The PDK used here is IHP SG13G2 with a modified .lib file: the timing, capacitance and power values were changed, while the .lef, .gds and wire RC files are unchanged. All results below are for the modified .lib, and differ from what the original PDK gives.

==> config.mk <==
export PLATFORM = ihp-sg13g2
export DESIGN_NAME = second_tick_gen
export DESIGN_NICKNAME = d
export VERILOG_FILES = /design/src/rtl/second_tick_gen.sv
export SDC_FILE = /design/constraint.sdc
export NUM_CORES = 1
export LEC_CHECK = 0
export ABC_AREA = 0
export BUFFER_PORTS_ARGS = -buffer_cell sg13g2_buf_2
export CORE_UTILIZATION = 60
export CTS_CLUSTER_DIAMETER = 30
export CTS_CLUSTER_SIZE = 8
export DETAILED_ROUTE_END_ITERATION = 16
export GPL_TIMING_DRIVEN = 0
export LIB_FILES = /design/modified/sg13g2_stdcell_typ_1p20V_25C.lib
export PLACE_DENSITY = 0.8
export SLEW_MARGIN = 25
export SYNTH_ARGS = -nofsm -noshare
export SYNTH_HDL_FRONTEND = slang
export SYNTH_SLANG_ARGS = --single-unit
==> constraint.sdc <==
create_clock -name clk -period 2.6 [get_ports clk]
set_clock_uncertainty 0.15 [all_clocks]
set_input_delay 0.52 -clock clk [delete_from_list [all_inputs] [get_ports clk]]
set_output_delay 0.52 -clock clk [all_outputs]
set_load 0.02 [all_outputs]
==> src/rtl/second_tick_gen.sv <==
// Seconds time base plus debounced up/down set buttons with press pulse and auto-repeat.
// Drives en_s/up/down of the seconds counter; all outputs are registered.
module second_tick_gen #(
  parameter int CLK_DIV         = 50000000,
  parameter int DEBOUNCE_CYCLES = 1000000,
  parameter int HOLD_CYCLES     = 25000000,
  parameter int REPEAT_CYCLES   = 5000000
) (
  input  logic clk,
  input  logic rst,
  input  logic run,
  input  logic btn_up_raw,
  input  logic btn_down_raw,
  output logic en_s,
  output logic up,
  output logic down,
  output logic set_active
);

  localparam int DIV_W  = (CLK_DIV > 1)         ? $clog2(CLK_DIV)         : 1;
  localparam int DEB_W  = (DEBOUNCE_CYCLES > 1) ? $clog2(DEBOUNCE_CYCLES) : 1;
  localparam int HOLD_W = (HOLD_CYCLES > 1)     ? $clog2(HOLD_CYCLES)     : 1;
  localparam int RPT_W  = (REPEAT_CYCLES > 1)   ? $clog2(REPEAT_CYCLES)   : 1;

  localparam logic [DIV_W-1:0]  DIV_LAST  = DIV_W'(CLK_DIV - 1);
  localparam logic [DEB_W-1:0]  DEB_LAST  = DEB_W'(DEBOUNCE_CYCLES - 1);
  localparam logic [HOLD_W-1:0] HOLD_LAST = HOLD_W'(HOLD_CYCLES - 1);
  localparam logic [RPT_W-1:0]  RPT_LAST  = RPT_W'(REPEAT_CYCLES - 1);

  typedef enum logic [2:0] {
    IDLE    = 3'd0,
    UP_HOLD = 3'd1,
    UP_RPT  = 3'd2,
    DN_HOLD = 3'd3,
    DN_RPT  = 3'd4
  } state_t;

  // Index 0 is the up button, index 1 the down button.
  logic [1:0] raw;
  logic [1:0] deb;
  logic [1:0] rise;

  assign raw = {btn_down_raw, btn_up_raw};

  genvar gi;
  generate
    for (gi = 0; gi < 2; gi++) begin : g_btn
      logic             s1_reg;
      logic             s2_reg;
      logic             deb_reg;
      logic             deb_d_reg;
      logic [DEB_W-1:0] cnt_reg;

      always_ff @(posedge clk) begin
        if (rst) begin
          s1_reg    <= 1'b0;
          s2_reg    <= 1'b0;
          deb_reg   <= 1'b0;
          deb_d_reg <= 1'b0;
          cnt_reg   <= '0;
        end else begin
          s1_reg    <= raw[gi];
          s2_reg    <= s1_reg;
          deb_d_reg <= deb_reg;
          if (s2_reg != deb_reg) begin
            if (cnt_reg == DEB_LAST) begin
              deb_reg <= s2_reg;
              cnt_reg <= '0;
            end else begin
              cnt_reg <= cnt_reg + DEB_W'(1);
            end
          end else begin
            cnt_reg <= '0;
          end
        end
      end

      assign deb[gi]  = deb_reg;
      assign rise[gi] = deb_reg & ~deb_d_reg;
    end
  endgenerate

  state_t              state_reg, state_next;
  logic                set_pulse;
  logic                tick;
  logic [DIV_W-1:0]    presc_reg;
  logic [HOLD_W-1:0]   hold_cnt_reg;
  logic [RPT_W-1:0]    rpt_cnt_reg;
  logic                en_s_next, up_next, down_next, set_active_next;

  always_ff @(posedge clk) begin
    if (rst) begin
      state_reg  <= IDLE;
      en_s       <= 1'b0;
      up         <= 1'b1;
      down       <= 1'b0;
      set_active <= 1'b0;
    end else begin
      state_reg  <= state_next;
      en_s       <= en_s_next;
      up         <= up_next;
      down       <= down_next;
      set_active <= set_active_next;
    end
  end

  // Exit has priority over a repeat pulse; a press while the other button is high is ignored.
  always_comb begin
    state_next = state_reg;
    set_pulse  = 1'b0;
    case (state_reg)
      IDLE: begin
        if (rise[0] && !deb[1]) begin
          state_next = UP_HOLD;
          set_pulse  = 1'b1;
        end else if (rise[1] && !deb[0]) begin
          state_next = DN_HOLD;
          set_pulse  = 1'b1;
        end
      end
      UP_HOLD: begin
        if (!deb[0] || rise[1]) begin
          state_next = IDLE;
        end else if (hold_cnt_reg == HOLD_LAST) begin
          state_next = UP_RPT;
          set_pulse  = 1'b1;
        end
      end
      UP_RPT: begin
        if (!deb[0] || rise[1]) begin
          state_next = IDLE;
        end else if (rpt_cnt_reg == RPT_LAST) begin
          set_pulse = 1'b1;
        end
      end
      DN_HOLD: begin
        if (!deb[1] || rise[0]) begin
          state_next = IDLE;
        end else if (hold_cnt_reg == HOLD_LAST) begin
          state_next = DN_RPT;
          set_pulse  = 1'b1;
        end
      end
      DN_RPT: begin
        if (!deb[1] || rise[0]) begin
          state_next = IDLE;
        end else if (rpt_cnt_reg == RPT_LAST) begin
          set_pulse = 1'b1;
        end
      end
      default: state_next = IDLE;
    endcase
  end

  // A normal tick only fires when the FSM stays in IDLE, so a coinciding press wins.
  assign tick = (state_reg == IDLE) && (state_next == IDLE) && run && (presc_reg == DIV_LAST);

  always_comb begin
    en_s_next       = set_pulse | tick;
    up_next         = !((state_next == DN_HOLD) || (state_next == DN_RPT));
    down_next       = (state_next == DN_HOLD) || (state_next == DN_RPT);
    set_active_next = (state_next != IDLE);
  end

  always_ff @(posedge clk) begin
    if (rst) begin
      presc_reg    <= '0;
      hold_cnt_reg <= '0;
      rpt_cnt_reg  <= '0;
    end else begin
      if ((state_reg != IDLE) || (state_next != IDLE) || !run) begin
        presc_reg <= '0;
      end else if (presc_reg == DIV_LAST) begin
        presc_reg <= '0;
      end else begin
        presc_reg <= presc_reg + DIV_W'(1);
      end

      if (((state_reg == UP_HOLD) || (state_reg == DN_HOLD)) && (state_next == state_reg)) begin
        hold_cnt_reg <= hold_cnt_reg + HOLD_W'(1);
      end else begin
        hold_cnt_reg <= '0;
      end

      if (((state_reg == UP_RPT) || (state_reg == DN_RPT)) && (state_next == state_reg)) begin
        rpt_cnt_reg <= (rpt_cnt_reg == RPT_LAST) ? '0 : rpt_cnt_reg + RPT_W'(1);
      end else begin
        rpt_cnt_reg <= '0;
      end
    end
  end

endmodule

==> ihp-sg13g2_excerpts/config.mk <==
# Some lines of ihp-sg13g2/config.mk
# A value set with ?= is a default, which the design's own settings replace.
export DONT_USE_CELLS += \
sg13g2_lgcp_1 \
sg13g2_sighold \
sg13g2_slgcp_1 \
sg13g2_dfrbp_2
export CORE_MARGIN ?= 17.5
export PLACE_DENSITY ?= 0.65
export MIN_ROUTING_LAYER    ?= Metal2
export MAX_ROUTING_LAYER    ?= Metal5
==> ihp-sg13g2_excerpts/tech.lef <==
# Some lines of ihp-sg13g2/lef/sg13g2_tech.lef
LAYER Metal1
  TYPE ROUTING ;
  DIRECTION HORIZONTAL ;
  PITCH 0.42 ;
  WIDTH 0.16 ;
END Metal1
LAYER Metal2
  TYPE ROUTING ;
  DIRECTION VERTICAL ;
  PITCH 0.48 ;
  WIDTH 0.20 ;
END Metal2
LAYER Metal3
  TYPE ROUTING ;
  DIRECTION HORIZONTAL ;
  PITCH 0.42 ;
  WIDTH 0.20 ;
END Metal3
LAYER Metal4
  TYPE ROUTING ;
  DIRECTION VERTICAL ;
  PITCH 0.48 ;
  WIDTH 0.20 ;
END Metal4
LAYER Metal5
  TYPE ROUTING ;
  DIRECTION HORIZONTAL ;
  PITCH 0.42 ;
  WIDTH 0.20 ;
END Metal5
# Some lines of ihp-sg13g2/lef/sg13g2_stdcell.lef
SITE CoreSite
  CLASS CORE ;
  SIZE 0.48 BY 3.78 ;
END CoreSite
==> ihp-sg13g2_excerpts/setRC.tcl <==
# Some lines of ihp-sg13g2/setRC.tcl
# Resistance in kohm and capacitance in pF, per um of wire. Final timing uses extracted values instead.
set_layer_rc -layer Metal2 -resistance 2.53519E-03 -capacitance 1.69121E-04
set_layer_rc -layer Metal3 -resistance 1.54329E-03 -capacitance 1.82832E-04
set_layer_rc -layer Metal4 -resistance 6.31424E-04 -capacitance 1.66454E-04
set_layer_rc -layer Metal5 -resistance 6.84051E-04 -capacitance 8.57431E-05
set_wire_rc -signal -resistance 2.07259E-03 -capacitance 1.73072E-04
set_wire_rc -clock -resistance 2.48603E-03 -capacitance 1.44812E-04
==> ihp-sg13g2_excerpts/modified/cells.lib <==
/* Modified .lib (not the original IHP SG13G2 values) */
/* An excerpt, not the whole library; the values are the modified ones that the flow read. Cells:
   for some kinds of gate, the type with the most instances after synthesis (run 1). Some cells of
   the worst setup path after layout (run 1) are included. Delay tables are given for some arcs of
   that path, cut to the rows and columns near its slews and loads. The other tables are samples,
   cut to their first index points. Everything else is left out. */
/* /design/modified/sg13g2_stdcell_typ_1p20V_25C.lib (modified) */
library (sg13g2_stdcell_typ_1p20V_25C) {
  delay_model : table_lookup;
  capacitive_load_unit (1,pf);
  leakage_power_unit : "1pW";
  time_unit : "1ns";
  voltage_unit : "1V";
  nom_voltage : 1.2;
  power_lut_template (POWER_7x7ds1) {
    variable_1 : input_transition_time;
    variable_2 : total_output_net_capacitance;
  }
  lu_table_template (TIMING_DELAY_7x7ds1) {
    variable_1 : input_net_transition;
    variable_2 : total_output_net_capacitance;
  }
  power_lut_template (passive_POWER_7x1ds1) {
    variable_1 : input_transition_time;
  }
  cell (sg13g2_a21oi_1) {
    area : 9.072;
    cell_leakage_power : 185.453;
    pin (Y) {
      direction : "output";
      function : "!((A1*A2)+B1)";
    }
    pin (A1) {
      direction : "input";
      capacitance : 0.00328517;
      rise_capacitance : 0.00325465;
      fall_capacitance : 0.00331569;
    }
    pin (A2) {
      direction : "input";
      capacitance : 0.00332394;
      rise_capacitance : 0.00337444;
      fall_capacitance : 0.00327344;
    }
    pin (B1) {
      direction : "input";
      capacitance : 0.00313734;
      rise_capacitance : 0.00321419;
      fall_capacitance : 0.00306049;
    }
  }
  cell (sg13g2_a21oi_2) {
    area : 14.5152;
    pin (Y) {
      direction : "output";
      function : "!((A1*A2)+B1)";
      timing () {
        related_pin : "A2";
        timing_sense : negative_unate;
        timing_type : combinational;
        cell_rise (TIMING_DELAY_7x7ds1) {
          index_1 ("0.0966, 0.174, 0.3294");
          index_2 ("0.001, 0.0468");
          values ( \
            "0.0801196, 0.223233", \
            "0.0964258, 0.251625", \
            "0.117344, 0.301777" \
          );
        }
      }
    }
    pin (A1) {
      direction : "input";
      capacitance : 0.00633621;
      rise_capacitance : 0.00627634;
      fall_capacitance : 0.00639608;
    }
    pin (A2) {
      direction : "input";
      capacitance : 0.00662751;
      rise_capacitance : 0.00672678;
      fall_capacitance : 0.00652823;
    }
    pin (B1) {
      direction : "input";
      capacitance : 0.00614772;
      rise_capacitance : 0.006302;
      fall_capacitance : 0.00599343;
    }
  }
  cell (sg13g2_and3_1) {
    area : 12.7008;
    cell_leakage_power : 252.259;
    pin (X) {
      direction : "output";
      function : "(A*B*C)";
    }
    pin (A) {
      direction : "input";
      capacitance : 0.00266251;
      rise_capacitance : 0.00265503;
      fall_capacitance : 0.00266997;
    }
    pin (B) {
      direction : "input";
      capacitance : 0.00264013;
      rise_capacitance : 0.00268436;
      fall_capacitance : 0.0025959;
    }
    pin (C) {
      direction : "input";
      capacitance : 0.0026486;
      rise_capacitance : 0.00270544;
      fall_capacitance : 0.00259177;
    }
  }
  cell (sg13g2_and4_2) {
    area : 16.3296;
    pin (X) {
      direction : "output";
      function : "(A*B*C*D)";
      timing () {
        related_pin : "B";
        timing_sense : positive_unate;
        timing_type : combinational;
        cell_rise (TIMING_DELAY_7x7ds1) {
          index_1 ("0.0966, 0.174");
          index_2 ("0.001, 0.0468");
          values ( \
            "0.250279, 0.383537", \
            "0.285496, 0.420264" \
          );
        }
      }
    }
    pin (A) {
      direction : "input";
      capacitance : 0.00249235;
      rise_capacitance : 0.0024832;
      fall_capacitance : 0.00250152;
    }
    pin (B) {
      direction : "input";
      capacitance : 0.00261721;
      rise_capacitance : 0.00265831;
      fall_capacitance : 0.00257612;
    }
    pin (C) {
      direction : "input";
      capacitance : 0.00261491;
      rise_capacitance : 0.00266573;
      fall_capacitance : 0.00256409;
    }
    pin (D) {
      direction : "input";
      capacitance : 0.00262196;
      rise_capacitance : 0.00268266;
      fall_capacitance : 0.00256125;
    }
  }
  cell (sg13g2_buf_1) {
    area : 7.2576;
    cell_leakage_power : 164.372;
    pin (X) {
      direction : "output";
      function : "A";
      timing () {
        related_pin : "A";
        timing_sense : positive_unate;
        timing_type : combinational;
        cell_rise (TIMING_DELAY_7x7ds1) {
          index_1 ("0.0186, 0.0966");
          index_2 ("0.0234, 0.039, 0.0648");
          values ( \
            "0.148756, 0.204969, 0.297757", \
            "0.192504, 0.248809, 0.34145" \
          );
        }
      }
    }
    pin (A) {
      direction : "input";
      capacitance : 0.00325928;
      rise_capacitance : 0.00330153;
      fall_capacitance : 0.00321703;
    }
  }
  cell (sg13g2_buf_8) {
    area : 23.5872;
    pin (X) {
      direction : "output";
      function : "A";
      timing () {
        related_pin : "A";
        timing_sense : positive_unate;
        timing_type : combinational;
        cell_rise (TIMING_DELAY_7x7ds1) {
          index_1 ("0.0186, 0.0966, 0.174, 0.3294");
          index_2 ("0.001, 0.1872");
          values ( \
            "0.0720728, 0.166037", \
            "0.120845, 0.216327", \
            "0.152576, 0.25059", \
            "0.198459, 0.30223" \
          );
        }
      }
    }
    pin (A) {
      direction : "input";
      capacitance : 0.0123347;
      rise_capacitance : 0.0125407;
      fall_capacitance : 0.0121287;
    }
  }
  cell (sg13g2_dfrbpq_1) {
    area : 48.9888;
    cell_leakage_power : 745.353;
    pin (Q) {
      direction : "output";
      function : "IQ";
      timing () {
        related_pin : "CLK";
        timing_sense : non_unate;
        timing_type : rising_edge;
        cell_rise (TIMING_DELAY_7x7ds1) {
          index_1 ("0.0186, 0.0966");
          index_2 ("0.001, 0.0234, 0.039");
          values ( \
            "0.173506, 0.245927, 0.294008", \
            "0.21521, 0.288269, 0.336479" \
          );
        }
      }
    }
    pin (CLK) {
      direction : "input";
      capacitance : 0.00282507;
      rise_capacitance : 0.00302874;
      fall_capacitance : 0.00258746;
      internal_power () {
        rise_power (passive_POWER_7x1ds1) {
          index_1 ("0.0186, 0.0966");
          values ( \
            "0.0140294, 0.0135388" \
          );
        }
      }
    }
    pin (D) {
      direction : "input";
      capacitance : 0.00144801;
      rise_capacitance : 0.00143772;
      fall_capacitance : 0.00145831;
    }
    pin (RESET_B) {
      direction : "input";
      capacitance : 0.00518839;
      rise_capacitance : 0.00519852;
      fall_capacitance : 0.00517995;
    }
    ff (IQ,IQN) {
      clear : "RESET_B'";
      clocked_on : "CLK";
      next_state : "D";
    }
  }
  cell (sg13g2_inv_1) {
    area : 5.4432;
    cell_leakage_power : 153.098;
    pin (Y) {
      direction : "output";
      function : "!(A)";
      timing () {
        related_pin : "A";
        timing_sense : negative_unate;
        timing_type : combinational;
        cell_rise (TIMING_DELAY_7x7ds1) {
          index_1 ("0.0186, 0.0966");
          index_2 ("0.001, 0.0234, 0.039");
          values ( \
            "0.0205647, 0.0848969, 0.128137", \
            "0.0398334, 0.127379, 0.172342" \
          );
        }
      }
    }
    pin (A) {
      direction : "input";
      capacitance : 0.00358431;
      rise_capacitance : 0.003649;
      fall_capacitance : 0.00351964;
    }
  }
  cell (sg13g2_mux2_1) {
    area : 18.144;
    cell_leakage_power : 310.387;
    pin (X) {
      direction : "output";
      function : "(!S*A0)+(S*A1)";
      timing () {
        related_pin : "A0";
        timing_sense : positive_unate;
        timing_type : combinational;
        cell_rise (TIMING_DELAY_7x7ds1) {
          index_1 ("0.0186, 0.0966");
          index_2 ("0.001, 0.0234");
          values ( \
            "0.0668757, 0.126655", \
            "0.0969375, 0.156998" \
          );
        }
      }
    }
    pin (A0) {
      direction : "input";
      capacitance : 0.0040318;
      rise_capacitance : 0.00409336;
      fall_capacitance : 0.00397022;
    }
    pin (A1) {
      direction : "input";
      capacitance : 0.00418268;
      rise_capacitance : 0.00424401;
      fall_capacitance : 0.00412136;
    }
    pin (S) {
      direction : "input";
      capacitance : 0.00732295;
      rise_capacitance : 0.00739006;
      fall_capacitance : 0.00725584;
    }
  }
  cell (sg13g2_nand2_1) {
    area : 7.2576;
    cell_leakage_power : 157.616;
    pin (Y) {
      direction : "output";
      function : "!(A*B)";
    }
    pin (A) {
      direction : "input";
      capacitance : 0.00383829;
      rise_capacitance : 0.00389376;
      fall_capacitance : 0.00378281;
    }
    pin (B) {
      direction : "input";
      capacitance : 0.0039609;
      rise_capacitance : 0.00411772;
      fall_capacitance : 0.00380407;
    }
  }
  cell (sg13g2_nand4_1) {
    area : 10.8864;
    pin (Y) {
      direction : "output";
      function : "!(A*B*C*D)";
      timing () {
        related_pin : "A";
        timing_sense : negative_unate;
        timing_type : combinational;
        cell_fall (TIMING_DELAY_7x7ds1) {
          index_1 ("0.0186, 0.0966");
          index_2 ("0.001, 0.0234");
          values ( \
            "0.0605707, 0.250383", \
            "0.0882808, 0.285671" \
          );
        }
      }
    }
    pin (A) {
      direction : "input";
      capacitance : 0.00381847;
      rise_capacitance : 0.00386029;
      fall_capacitance : 0.00377664;
    }
    pin (B) {
      direction : "input";
      capacitance : 0.00400375;
      rise_capacitance : 0.00413228;
      fall_capacitance : 0.00387521;
    }
    pin (C) {
      direction : "input";
      capacitance : 0.00402866;
      rise_capacitance : 0.0041741;
      fall_capacitance : 0.00388323;
    }
    pin (D) {
      direction : "input";
      capacitance : 0.00398912;
      rise_capacitance : 0.00415129;
      fall_capacitance : 0.00382697;
    }
  }
  cell (sg13g2_nor2_1) {
    area : 7.2576;
    cell_leakage_power : 155.896;
    pin (Y) {
      direction : "output";
      function : "!(A+B)";
      internal_power () {
        related_pin : "B";
        rise_power (POWER_7x7ds1) {
          index_1 ("0.0186, 0.0966, 0.174");
          index_2 ("0.001, 0.0234");
          values ( \
            "0.00148145, 0.00175854", \
            "0.00142613, 0.00159055", \
            "0.00152832, 0.00157588" \
          );
        }
      }
    }
    pin (A) {
      direction : "input";
      capacitance : 0.003588;
      rise_capacitance : 0.00355437;
      fall_capacitance : 0.00362163;
    }
    pin (B) {
      direction : "input";
      capacitance : 0.00344449;
      rise_capacitance : 0.00353147;
      fall_capacitance : 0.0033575;
    }
  }
  cell (sg13g2_nor3_1) {
    area : 9.072;
    pin (Y) {
      direction : "output";
      function : "!(A+B+C)";
      timing () {
        related_pin : "A";
        timing_sense : negative_unate;
        timing_type : combinational;
        cell_fall (TIMING_DELAY_7x7ds1) {
          index_1 ("0.174, 0.3294, 0.6408");
          index_2 ("0.001, 0.0234");
          values ( \
            "0.106925, 0.223263", \
            "0.141923, 0.299035", \
            "0.188911, 0.409773" \
          );
        }
      }
    }
    pin (A) {
      direction : "input";
      capacitance : 0.00355296;
      rise_capacitance : 0.00350475;
      fall_capacitance : 0.00360115;
    }
    pin (B) {
      direction : "input";
      capacitance : 0.00356627;
      rise_capacitance : 0.00355493;
      fall_capacitance : 0.00357762;
    }
    pin (C) {
      direction : "input";
      capacitance : 0.00342054;
      rise_capacitance : 0.00351189;
      fall_capacitance : 0.00332918;
    }
  }
  cell (sg13g2_o21ai_1) {
    area : 9.072;
    cell_leakage_power : 273.542;
    pin (Y) {
      direction : "output";
      function : "!((A1+A2)*B1)";
      timing () {
        related_pin : "A1";
        timing_sense : negative_unate;
        timing_type : combinational;
        cell_rise (TIMING_DELAY_7x7ds1) {
          index_1 ("0.0186, 0.0966");
          index_2 ("0.001, 0.0234");
          values ( \
            "0.0641678, 0.214682", \
            "0.0915344, 0.245791" \
          );
        }
      }
    }
    pin (A1) {
      direction : "input";
      capacitance : 0.003911;
      rise_capacitance : 0.00401845;
      fall_capacitance : 0.00380355;
    }
    pin (A2) {
      direction : "input";
      capacitance : 0.0038751;
      rise_capacitance : 0.00409195;
      fall_capacitance : 0.00365825;
    }
    pin (B1) {
      direction : "input";
      capacitance : 0.00372317;
      rise_capacitance : 0.00382756;
      fall_capacitance : 0.00361878;
    }
  }
  cell (sg13g2_or2_1) {
    area : 9.072;
    cell_leakage_power : 137.874;
    pin (X) {
      direction : "output";
      function : "(A+B)";
      timing () {
        related_pin : "A";
        timing_sense : positive_unate;
        timing_type : combinational;
        cell_rise (TIMING_DELAY_7x7ds1) {
          index_1 ("0.0186, 0.0966, 0.174");
          index_2 ("0.001, 0.0234");
          values ( \
            "0.0822954, 0.178618", \
            "0.136554, 0.233641", \
            "0.171546, 0.269901" \
          );
        }
      }
    }
    pin (A) {
      direction : "input";
      capacitance : 0.00301187;
      rise_capacitance : 0.00300035;
      fall_capacitance : 0.00302339;
    }
    pin (B) {
      direction : "input";
      capacitance : 0.00280249;
      rise_capacitance : 0.00286573;
      fall_capacitance : 0.00273923;
    }
  }
  cell (sg13g2_tiehi) {
    area : 7.2576;
    cell_leakage_power : 120.197;
    pin (L_HI) {
      direction : "output";
      function : "1";
    }
  }
  cell (sg13g2_xnor2_1) {
    area : 14.5152;
    cell_leakage_power : 348.633;
    pin (Y) {
      direction : "output";
      function : "!(A^B)";
      timing () {
        related_pin : "A";
        timing_sense : non_unate;
        timing_type : combinational;
        cell_rise (TIMING_DELAY_7x7ds1) {
          index_1 ("0.0186, 0.0966, 0.174");
          index_2 ("0.001, 0.0234");
          values ( \
            "0.0652753, 0.223698", \
            "0.0983254, 0.2623", \
            "0.118857, 0.29564" \
          );
        }
      }
      internal_power () {
        related_pin : "B";
        rise_power (POWER_7x7ds1) {
          index_1 ("0.0186, 0.0966");
          index_2 ("0.001, 0.0234");
          values ( \
            "0.00715919, 0.00712944", \
            "0.00685572, 0.00699761" \
          );
        }
      }
    }
    pin (A) {
      direction : "input";
      capacitance : 0.00612775;
      rise_capacitance : 0.00616393;
      fall_capacitance : 0.00609157;
    }
    pin (B) {
      direction : "input";
      capacitance : 0.00554626;
      rise_capacitance : 0.00556947;
      fall_capacitance : 0.00552304;
    }
  }
}
# results with the modified .lib
Yosys cells after proc, flatten, opt, wreduce, memory -nomap -nowiden
Cells that the tools add are included.
{"block": "classes", "n_addsub": 5, "eq_ne": 14, "n_mux": 18, "n_bitwise": 9, "reduce_logical": 29}
{"cell": "$add A20 B1 Y20 const B", "count": 2}
{"cell": "$eq A20 B20 Y1 const B", "count": 2}
{"cell": "$add A26 B1 Y26 const B", "count": 1}
{"cell": "$eq A26 B26 Y1 const B", "count": 1}
{"cell": "$add A25 B1 Y25 const B", "count": 1}
{"cell": "$eq A25 B25 Y1 const B", "count": 1}
{"cell": "$mux W3", "count": 8}
{"cell": "$add A23 B1 Y23 const B", "count": 1}
{"cell": "$eq A23 B23 Y1 const B", "count": 1}
{"cell": "$pmux W3 S5", "count": 1}
{"cell": "$reduce_or A3 Y1", "count": 4}
{"cell": "$eq A3 B2 Y1 const B", "count": 3}
{"cell": "$mux W1", "count": 8}
{"cell": "$logic_and A1 B1 Y1", "count": 7}
{"cell": "$logic_or A1 B1 Y1", "count": 7}
{"cell": "$eq A3 B3 Y1 const B", "count": 2}
{"cell": "$logic_not A3 Y1", "count": 2}
{"cell": "$not A1 Y1", "count": 6}
{"cell": "$reduce_bool A3 Y1", "count": 2}
{"cell": "$pmux W1 S5", "count": 1}
{"cell": "$logic_not A1 Y1", "count": 4}
{"cell": "$reduce_and A2 Y1", "count": 2}
{"cell": "$eq A3 B1 Y1 const B", "count": 1}
{"cell": "$eq A3 B3 Y1", "count": 1}
{"cell": "other kinds (4)", "count": 6}
{"block": "word_totals", "reg_bits": 129, "in_bits": 5, "out_inout_bits": 4, "word_cells": 93}

Logic depth before layout (Yosys ltp)
Gate-level depths: netlist (run 1).
{"block": "depth", "word_depth": 11, "depth_mapped": 9, "depth_no_buf": 6}

Worst setup path after synthesis (run 1)
No wires, ideal clock.
{"block": "synth_timing", "path_type": "register -> register", "from": "register hold_cnt_reg[0]", "to": "register rpt_cnt_reg[0]", "setup_time_ns": 0.145, "arrival_ns": 1.633, "slack_ns": 0.672, "path_stages_with_launch": 9, "path_cell_list": "dfrbpq_1 and4_2 buf_8 and3_1 buf_2 nand4_1 a21oi_2 buf_8 nor3_1"}
{"block": "synth_via", "elab_chain_cells": 8, "elab_cells_between_ends": 10, "cone_classes": "eq/ne (2); mux (5); bitwise (1); reduce/logical (2)"}
{"item": "start: declaration", "line_no": "87", "source": "logic [HOLD_W-1:0] hold_cnt_reg;"}
{"item": "start signal: assignment", "line_no": "180", "source": "hold_cnt_reg <= hold_cnt_reg + HOLD_W'(1);"}
{"item": "$eq A25 B25 Y1 (*)", "line_no": "124, 139"}
{"item": "$mux W3 (on tied branches)", "line_no": "139, 124"}
{"item": "$mux W3 (on tied branches)", "line_no": "137, 122"}
{"item": "$pmux W3 S5 (*)", "line_no": "111", "source": "case (state_reg)"}
{"item": "$eq A3 B3 Y1 (*)", "line_no": "185", "source": "if (((state_reg == UP_RPT) || (state_reg == DN_RPT)) && (state_next == state_reg)) begin"}
{"item": "$logic_and A1 B1 Y1 (*)", "line_no": "185"}
{"item": "$not A1 Y1 (no line) (*)"}
{"item": "$reduce_or A3 Y1 (no line) (*)"}
{"item": "end signal: assignment", "line_no": "186", "source": "rpt_cnt_reg <= (rpt_cnt_reg == RPT_LAST) ? '0 : rpt_cnt_reg + RPT_W'(1);"}
{"item": "end: declaration", "line_no": "88", "source": "logic [RPT_W-1:0] rpt_cnt_reg;"}
Every way passes the cells marked *; elsewhere a longest branch is shown, timed or not.
A chain may end at the register's enable or synchronous reset.

Worst setup path in the final report (run 1)
{"block": "layout_timing", "from": "register hold_cnt_reg[1]", "to": "register rpt_cnt_reg[15]"}
The elaborated chain is that of the path after synthesis.

Cells and area after synthesis (run 1), for the excerpt's cell types
{"lib_cell": "dfrbpq_1", "count": 129, "total_area_um2": 6319.6}
{"lib_cell": "nor2_1", "count": 117, "total_area_um2": 849.1}
{"lib_cell": "xnor2_1", "count": 59, "total_area_um2": 856.4}
{"lib_cell": "nand2_1", "count": 45, "total_area_um2": 326.6}
{"lib_cell": "nor3_1", "count": 39, "total_area_um2": 353.8}
{"lib_cell": "nand4_1", "count": 32, "total_area_um2": 348.4}
{"lib_cell": "inv_1", "count": 15, "total_area_um2": 81.6}
{"lib_cell": "buf_1", "count": 14, "total_area_um2": 101.6}
{"lib_cell": "and3_1", "count": 13, "total_area_um2": 165.1}
{"lib_cell": "a21oi_1", "count": 12, "total_area_um2": 108.9}
{"lib_cell": "buf_8", "count": 8, "total_area_um2": 188.7}
{"lib_cell": "or2_1", "count": 4, "total_area_um2": 36.3}
{"lib_cell": "o21ai_1", "count": 3, "total_area_um2": 27.2}
{"lib_cell": "mux2_1", "count": 2, "total_area_um2": 36.3}
{"lib_cell": "and4_2", "count": 1, "total_area_um2": 16.3}
{"lib_cell": "a21oi_2", "count": 1, "total_area_um2": 14.5}
{"lib_cell": "tiehi", "count": 1, "total_area_um2": 7.3}
{"lib_cell": "other types (16)", "count": 166, "total_area_um2": 1941.4}
{"lib_cell": "total", "count": 661, "total_area_um2": 11779.0}

Slew, load and delay along the final worst setup path (run 1)
Loads are pin plus wire capacitance. Wire resistance can move a delay away from a plain table lookup.
{"block": "layout_launch", "path_type": "register -> register", "launch_clock_arrival_ns": 0.5732}
{"lib_cell": "dfrbpq_1", "pins": "CLK->Q", "edge_in_out": "rise->rise", "wire_delay_in_ns": 0.0000, "input_slew_ns": 0.0299, "fanout": 4, "load_pF": 0.0213, "arc_delay_ns": 0.2451, "t_out_ns": 0.8183}
{"lib_cell": "and4_2", "pins": "B->X", "edge_in_out": "rise->rise", "wire_delay_in_ns": 0.0002, "input_slew_ns": 0.1039, "fanout": 1, "load_pF": 0.0140, "arc_delay_ns": 0.2915, "t_out_ns": 1.1101}
{"lib_cell": "buf_8", "pins": "A->X", "edge_in_out": "rise->rise", "wire_delay_in_ns": 0.0001, "input_slew_ns": 0.0834, "fanout": 6, "load_pF": 0.0336, "arc_delay_ns": 0.1291, "t_out_ns": 1.2393}
{"lib_cell": "and3_1", "pins": "C->X", "edge_in_out": "rise->rise", "wire_delay_in_ns": 0.0005, "input_slew_ns": 0.0412, "fanout": 1, "load_pF": 0.0054, "arc_delay_ns": 0.1693, "t_out_ns": 1.4092}
{"lib_cell": "buf_2", "pins": "A->X", "edge_in_out": "rise->rise", "wire_delay_in_ns": 0.0000, "input_slew_ns": 0.0560, "fanout": 4, "load_pF": 0.0222, "arc_delay_ns": 0.1376, "t_out_ns": 1.5469}
{"lib_cell": "nand4_1", "pins": "A->Y", "edge_in_out": "rise->fall", "wire_delay_in_ns": 0.0003, "input_slew_ns": 0.0720, "fanout": 4, "load_pF": 0.0234, "arc_delay_ns": 0.2741, "t_out_ns": 1.8212}
{"lib_cell": "a21oi_2", "pins": "A2->Y", "edge_in_out": "fall->rise", "wire_delay_in_ns": 0.0004, "input_slew_ns": 0.3180, "fanout": 5, "load_pF": 0.0447, "arc_delay_ns": 0.2892, "t_out_ns": 2.1108}
{"lib_cell": "buf_8", "pins": "A->X", "edge_in_out": "rise->rise", "wire_delay_in_ns": 0.0007, "input_slew_ns": 0.2421, "fanout": 3, "load_pF": 0.0200, "arc_delay_ns": 0.1829, "t_out_ns": 2.2944}
{"lib_cell": "buf_1", "pins": "A->X", "edge_in_out": "rise->rise", "wire_delay_in_ns": 0.0004, "input_slew_ns": 0.0436, "fanout": 8, "load_pF": 0.0412, "arc_delay_ns": 0.2267, "t_out_ns": 2.5214}
{"lib_cell": "nor3_1", "pins": "A->Y", "edge_in_out": "rise->fall", "wire_delay_in_ns": 0.0005, "input_slew_ns": 0.2228, "fanout": 1, "load_pF": 0.0063, "arc_delay_ns": 0.1482, "t_out_ns": 2.6702}
{"block": "layout_capture", "arrival_ns": 2.6702, "required_time_ns": 2.8729, "slack_ns": 0.2027}

# results with the modified .lib
==> results of run 1 <==
cells in the final DEF, fill, tap and decap left out, drive strengths merged:
cell type,netlist,layout
and3,13,13
nand4,32,32
nor2b,13,13
or2,4,4
a21oi,13,13
mux2,2,2
nand3b,2,2
nor4,16,16
dfrbpq,129,129
and2,13,13
inv,15,15
nand3,32,32
or4,3,3
tiehi,1,129
nor2,117,117
and4,13,13
nand2,45,45
nor3,40,40
xnor2,59,59
dlygate4sd3,0,2
nand2b,8,8
o21ai,3,3
a22oi,1,1
buf,34,112
xor2,51,51
or3,2,2
routing by layer:
layer,global-route usage,part of all wire,vias up
Metal5,0,0.00066,-
Metal4,0.00103,0.025,4
Metal3,0.105,0.39,82
Metal2,0.216,0.59,2091
Metal1,-,-,2611
cells by family (layout without fill, tap and decap cells):
family                    after synthesis  after routing  share of synthesized area
AOI/OAI and AO/OA                      17             17                     0.0137
xor gates and xnor gates              110            110                      0.136
buffers and inverters                  49            129                     0.0417
DFF                                   129            129                      0.537
muxes                                   2              2                    0.00308
other                                   1            129                   0.000616
and+or+nand+nor                       353            353                      0.269
worst paths after layout:
| path | end | slack (ns) |
|---|---|---|
| setup / recovery | rpt_cnt_reg[15]$_SDFF_PP0_ | 0.20 |
| hold / removal | down$_SDFF_PP0_ | 0.07 |
| setup reg to reg | rpt_cnt_reg[15]$_SDFF_PP0_ | 0.20 |
| hold reg to reg | g_btn[1].s2_reg$_SDFF_PP0_ | 0.15 |
worst max-delay path, cell delays in order, from the launching register on:
cell and delay (ns):
dfrbpq_1 0.25, and4_2 0.29, buf_8 0.13, and3_1 0.17, buf_2 0.14, nand4_1 0.27
a21oi_2 0.29, buf_8 0.18, buf_1 0.23, nor3_1 0.15
area by class of cell:
type                    instances  share of cell area
inverters                      15             0.00563
flip-flops and latches        129               0.436
tie cells                     129              0.0645
repair buffers                 30              0.0171
multi-input cells             482               0.345
clock buffers                  50               0.104
plain buffers                  34              0.0283
timing repair:
item / 4_1_cts / 5_1_grt
endpoints found under the setup margin: 1 / 57
hold buffers: 2 / 0
pin swaps: 0 / 2
resized for setup: 1 / 3
endpoints found under the hold margin: 2 / 0
setup buffers: 0 / 3
power groups by stage:
stage / Combinational (µW) / Sequential, µW / Clock [µW]
after floorplan: 36.6 / 3450 / 0
after global placement: 42.4 / 3450 / 0
after detailed placement: 45.3 / 3450 / 0
after CTS: 47.7 / 3410 / 2780
after global routing: 58.9 / 3410 / 2890
final: 51.3 / 3410 / 2750
stage by stage:
step	instances	area (µm²)	util	hold WS [ns]
2_1_floorplan	789	12700	-	0.145
3_3_place_gp	796	12800	0.672	0.151
3_5_place_dp	814	12900	0.679	0.152
4_1_cts	866	14500	0.761	0.0714
5_1_grt	869	14500	0.763	0.0609
6_report	869	14500	0.763	0.0662
==> reports/summary.txt, run 1 <==
Nets - 875
Combinational Power Share - 0.008
Fin crit period - 2.40 ns
Sw Ratio - 0.146
Min-delay src - rst
Primary FF master, synth - dfrbpq_1
Crit path required time - 2.87 ns
I/O pin cnt - 9
Largest area contributor in the netlist - dfrbpq_1
Avg Cell Area, Syn - 17.8 µm²
Netlist cell types - 33
# rows - 36
Drt drc - 0
Metal3 routed WL - 6440 µm
CP Launch Type - register
Initial antenna violation count - 0
Switch Pwr - 905 µW
Fin crit share - 0.922
Critical path class - reg2reg
Wire per inst - 19.1 µm
Slew @ Worst Pin - 0.652 ns
Fraction of the yosys area taken by sequential cells - 0.537
Port bufs - 7
Pint - 5310 µW
Storage element area - 6320 µm²
Total track usage - 0.0773
DR vias - 4788
Multi-input gate area - 5000 µm²
HP Class - in2reg
Maximum vdd drop - 5360 µV
Die W - 175 µm
Hold Path Stages - 2
Final Max Tran Viols - 0
Routed WL - 16600 µm
Synth Register Bits - 129
Leakage power - 0.699 µW
Clock root cell - buf_8
ANT nets after route - 0
Grt total ovfl - 0
Metal4 WL - 408 µm
Cell Area, Synth - 11800 µm²
CTS tree - built
Pwr Density - 429 nW/µm²
HPWL after detailed placement - 11600 µm
Setup TNS - 0 ns
CP endpoint kind - register
Die Area - 30700 µm²
Yosys warns - 1
Share of cells above drive strength 1 - 0.0978
CP arrival - 2.67 ns
Worst setup path start - hold_cnt_reg[1]$_SDFF_PP0_
Sink Count - 129
Routability cong. - 0.452
Top cells by count, synth - dfrbpq_1 (129), nor2_1 (117), xnor2_1 (59), xor2_1 (51), nand2_1 (45)
Area delta synth->final - 23.1%
DP Worst Slack - 0.0186 ns
Final Hold Viols - 0
Crit-path max FO - 8
Diode count - 0
Depth of the worst register-to-register path - 9
Via/cell ratio - 5.51
Reg power frac - 0.549
Area of the core - 19000 µm²
Later-pin clock latency in the skew report - 0.58 ns
Final setup violation count - 0
First-pass GRT wire length - 28200 µm
Reg-to-reg startpoint - hold_cnt_reg[1]$_SDFF_PP0_
Overall Power - 6220 µW
Max cap viols - 0
Largest net degree at the start of global routing - 17
Num CTS Buffers - 49
Status - finished, violations left
WL Metal2 - 9710 µm
# H-tree levels - 5
Clock Pin Slew Worst Setup and Hold Paths - 0.03 ns
Initial Util - 0.620
Chip height - 175 µm
Vias in the first global route - 4844
Fin worst setup slack - 0.203 ns
Post-synth top area share - 0.537
Fillers - 752
Max Fclk - 0.417 GHz
Max-fanout violation count - 1
Failing checks - max-fanout violations
Largest register FFs - 40
Max clock buf depth - 3
Synth area leaders - dfrbpq_1 (54%), xnor2_1 (7.3%), nor2_1 (7.2%)
RSZ-0062 raised after global routing - no
Drt pass-1 iters - 4
Slew HR - 0.740
Post-Synthesis Cells - 661
Tapcells - 0
Number of DRC markers in iteration 0 - 271
Clock share of power - 0.443
Count leader, synth - dfrbpq_1
Power figures use the tool's default switching activity.
==> run 2, diff against run 1 <==
Settings changed: GPL_TIMING_DRIVEN 0 to not set, MAX_ROUTING_LAYER set to Metal4.
# results with the modified .lib
==> run 2 against run 1 <==
The flow still finishes with violations (max-fanout violations). Utilization shrank 2.1 points. Cell area is 2.7% lower. Via count down 2.6%. Clock power hardly changed. Global-route usage up 2.8 points. Non-clock buffer count down 29. Die area is the same. Maximum frequency increased by 5.0%. First-iteration DRC count is 18% lower. Total power shrank 0.31%. Sequential power barely moved. Critical path type unchanged. Critical endpoint is now presc_reg[22]$_SDFF_PP0_. Largest cell class unchanged.
==> reports/summary.txt, run 2 (synthesis gave the netlist of run 1 again) <==
Share of cells above drive strength 1 - 0.0750
Metal3 routed WL - 6160 µm
RSZ-0062 raised after global routing - no
# H-tree levels - 5
Slew @ Worst Pin - 0.669 ns
First-pass GRT wire length - 28000 µm
Routed WL - 16400 µm
Routability cong. - 0.554
HP Class - in2reg
Port bufs - 8
Crit-path max FO - 8
Initial antenna violation count - 0
CP arrival - 2.56 ns
Metal4 WL - 227 µm
Nets - 846
WL Metal2 - 10000 µm
Tapcells - 0
# rows - 36
Number of DRC markers in iteration 0 - 222
Initial Util - 0.620
Grt total ovfl - 0
Drt drc - 0
Overall Power - 6200 µW
Final Core Density - 0.742
ANT nets after route - 0
CTS tree - built
Status - finished, violations left
Largest net degree at the start of global routing - 17
Total track usage - 0.105
Failing checks - max-fanout violations
Sink Count - 129
Critical path class - reg2reg
Pwr Density - 439 nW/µm²
Clock root cell - buf_8
Num CTS Buffers - 49
Fin crit period - 2.28 ns
Max cap viols - 0
Final instance area - 14100 µm²
Wire per inst - 19.5 µm
Commonest non-fill, non-tap cells in the layout - dfrbpq_1 (129), tiehi (129), nor2_1 (117)
Area of the core - 19000 µm²
Setup TNS - 0 ns
Final setup violation count - 0
DR vias - 4663
CP Launch Type - register
Die W - 175 µm
Final Max Tran Viols - 0
Later-pin clock latency in the skew report - 0.58 ns
Largest register FFs - 40
Area delta synth->final - 19.8%
HPWL after detailed placement - 11000 µm
Chip height - 175 µm
Diode count - 0
DP Worst Slack - 0.134 ns
CP endpoint kind - register
Via/cell ratio - 5.55
Area after DPL - 12600 µm²
Vias in the first global route - 4840
Fin worst setup slack - 0.316 ns
Drt pass-1 iters - 6
Highest routed layer - Metal4
Clock Pin Slew Worst Setup and Hold Paths - 0.03 ns
Max Fclk - 0.438 GHz
Maximum vdd drop - 6060 µV
Final Hold Viols - 0
Fillers - 792
Crit path required time - 2.87 ns
Max-fanout violation count - 1
Fin crit share - 0.878
Max clock buf depth - 3
Leakage power - 0.738 µW
Die Area - 30700 µm²
I/O pin cnt - 9
Slew HR - 0.733
[run 2: what timing repair did]
item                                   in CTS  in global routing
hold buffers                                2                  0
resized for setup                           0                  1
setup endpoints to repair                   0                 15
endpoints found under the hold margin       2                  0
setup buffers                               0                  0
[run 2: stage by stage]
| step | std cells | hold slack, ns |
|---|---|---|
| after detailed placement | 788 | 0.150 |
| after global routing | 840 | 0.0506 |
| after floorplan | 789 | 0.145 |
| after CTS | 840 | 0.0389 |
| final | 840 | 0.0562 |
| after global placement | 788 | 0.147 |
[run 2: layout make-up]
cell class | instances | area (µm²) | share of cell area
Timing Repair Buffer | 35 | 287 | 0.0203
Multi-Input combinational cell | 482 | 4970 | 0.352
Sequential cell | 129 | 6320 | 0.448
Clock buffer | 50 | 1510 | 0.107
Tie cell | 129 | 936 | 0.0664
Inverter | 15 | 81.6 | 0.00579
[run 2: worst max-delay path, stage by stage (launching register included)]
cell and delay (ns):
dfrbpq_1 0.26, and4_1 0.33, nand4_1 0.26, nor4_2 0.31
or4_1 0.38, buf_1 0.31, nor2_1 0.13
[run 2: per-layer routing]
metal   vias to the layer above  global-route usage
Metal1                     2553                   -
Metal2                     2056               0.212
Metal3                       54               0.104
Metal4                        0                   0
Metal5                        -                   -
[run 2: final timing paths]
check                                  start                             to  slack [ns]  cells past startpoint
setup / recovery     presc_reg[0]$_SDFF_PP0_       presc_reg[22]$_SDFF_PP0_        0.32                      6
hold / removal                           rst  g_btn[1].deb_reg$_SDFFE_PP0P_        0.06                      2
setup reg to reg     presc_reg[0]$_SDFF_PP0_       presc_reg[22]$_SDFF_PP0_        0.32                      6
hold reg to reg   g_btn[1].s1_reg$_SDFF_PP0_     g_btn[1].s2_reg$_SDFF_PP0_        0.16                      1
[run 2: where the power goes]
group | internal [µW] | switching (µW)
clock network | 1890 | 852
logic | 9.01 | 36.2
registers | 3410 | 2.91
total | 5310 | 891
==> run 3, diff against run 2 <==
Settings changed: HOLD_SLACK_MARGIN set to 0.06.
# results with the modified .lib
==> run 3 against run 2 <==
The flow still finishes with violations (max-fanout violations). Via count grew 0.49%. Worst hold slack improved by 0.10 ns. Largest power group unchanged. Highest routed layer unchanged. First-iteration DRC count shrank 18%. Critical path type unchanged.
==> reports/summary.txt, run 3 (synthesis gave the netlist of run 1 again) <==
CP arrival - 2.57 ns
Total track usage - 0.105
# H-tree levels - 5
Initial Util - 0.620
RSZ-0062 raised after global routing - no
Grt total ovfl - 0
Overall Power - 6200 µW
Top delay family on crit path - simple AND/OR/NAND/NOR gates
Tapcells - 0
Slew HR - 0.733
CTS tree - built
Max Fclk - 0.437 GHz
Crit path required time - 2.87 ns
# rows - 36
Chip height - 175 µm
Critical path class - reg2reg
Clock root cell - buf_8
Num CTS Buffers - 49
Nets - 847
CP Launch Type - register
Cells along the critical path - and4_1, nand4_1, nor4_2, or4_1, buf_1, nor2_1
Worst path max stage delay - 0.38 ns
Setup TNS - 0 ns
Vias in the first global route - 4847
Later-pin clock latency in the skew report - 0.58 ns
HPWL after detailed placement - 11000 µm
Area of the core - 19000 µm²
Critical path endpoint - presc_reg[22]$_SDFF_PP0_
Pwr Density - 439 nW/µm²
Worst path bufs/invs - 1
Drt drc - 0
Port bufs - 8
CP endpoint kind - register
Drt pass-1 iters - 4
ANT nets after route - 0
Hold Path Stages - 1
Max-fanout violation count - 1
Largest net degree at the start of global routing - 17
Die W - 175 µm
Commonest non-fill, non-tap cells in the layout - dfrbpq_1 (129), tiehi (129), nor2_1 (117)
Routability cong. - 0.554
Sink Count - 129
DR vias - 4686
Share of cells above drive strength 1 - 0.0749
Die Area - 30700 µm²
Crit-path max FO - 8
Flop-to-flop setup slack - 0.31 ns
Status - finished, violations left
Instance count on the critical path - 6
Final Hold Viols - 0
Fillers - 789
Final Max Tran Viols - 0
RR Endpoint - presc_reg[22]$_SDFF_PP0_
Final Core Density - 0.743
Max clock buf depth - 3
Worst hold slack - 0.157 ns
Largest register FFs - 40
Area delta synth->final - 19.9%
Fin crit share - 0.881
Worst setup path start - presc_reg[0]$_SDFF_PP0_
Wire per inst - 19.5 µm
Leakage power - 0.736 µW
Depth of the worst register-to-register path - 6
Via/cell ratio - 5.57
First-pass GRT wire length - 28100 µm
Multi-input gate area - 4970 µm²
Max cap viols - 0
Initial antenna violation count - 0
Maximum vdd drop - 6060 µV
Fin crit period - 2.29 ns
HP Class - reg2reg
Reg-to-reg startpoint - presc_reg[0]$_SDFF_PP0_
Failing checks - max-fanout violations
Diode count - 0
Storage element area - 6320 µm²
Clock Pin Slew Worst Setup and Hold Paths - 0.03 ns
Slew @ Worst Pin - 0.669 ns
Number of DRC markers in iteration 0 - 182
Routed WL - 16400 µm
Crit path max-delay cell type - or4_1
Final setup violation count - 0
I/O pin cnt - 9
==> run 3: worst min-delay path by stage <==
stage                                             to  slack [ns]                  startpoint
final                     g_btn[1].s2_reg$_SDFF_PP0_        0.16  g_btn[1].s1_reg$_SDFF_PP0_
after global routing      g_btn[1].s2_reg$_SDFF_PP0_        0.17  g_btn[1].s1_reg$_SDFF_PP0_
after CTS                 g_btn[1].s2_reg$_SDFF_PP0_        0.16  g_btn[1].s1_reg$_SDFF_PP0_
after detailed placement  g_btn[1].s2_reg$_SDFF_PP0_        0.15  g_btn[1].s1_reg$_SDFF_PP0_
after global placement    g_btn[1].s2_reg$_SDFF_PP0_        0.15  g_btn[1].s1_reg$_SDFF_PP0_
after floorplan           g_btn[0].s2_reg$_SDFF_PP0_        0.15  g_btn[0].s1_reg$_SDFF_PP0_
==> run 3: report_power, final <==
part | switching (µW) | internal (µW)
Sequential | 2.92 | 3410
Clock | 850 | 1890
Combinational | 36.1 | 9.82
==> run 3: cell type report <==
type | count | share of cell area
Clock buffer | 50 | 0.107
Inverter | 15 | 0.00578
Multi-Input combinational cell | 482 | 0.352
Sequential cell | 129 | 0.447
Tie cell | 129 | 0.0663
Timing Repair Buffer | 36 | 0.0215
==> run 3: worst register-to-register path, delay by kind of cell, from the launching register on <==
kind / cells / stage delay (ns)
simple gates: 5 / 1.41
buf+inv: 1 / 0.31
flops: 1 / 0.26
==> run 3: timing repair <==
action	4_1_cts	5_1_grt
hold buffers	3	0
endpoints found under the setup margin	0	15
resized for setup	0	1
setup buffers	0	0
endpoints found under the hold margin	5	0
==> run 3: metal layers <==
metal | vias to the layer above | global-route usage | wire length (µm)
Metal1 | 2556 | - | -
Metal2 | 2070 | 0.212 | 9980
Metal3 | 60 | 0.104 | 6150
Metal4 | 0 | 0 | 239
Metal5 | - | - | 0
==> run 3: metrics by stage <==
step / cell area (µm²) / worst slack [ns] / instances
floorplan: 12700 / 0.672 / 789
finish: 14100 / 0.310 / 841
CTS: 14100 / 0.116 / 841
global route: 14100 / 0.135 / 841
global placement: 12600 / 0.199 / 788
detailed placement: 12600 / 0.134 / 788
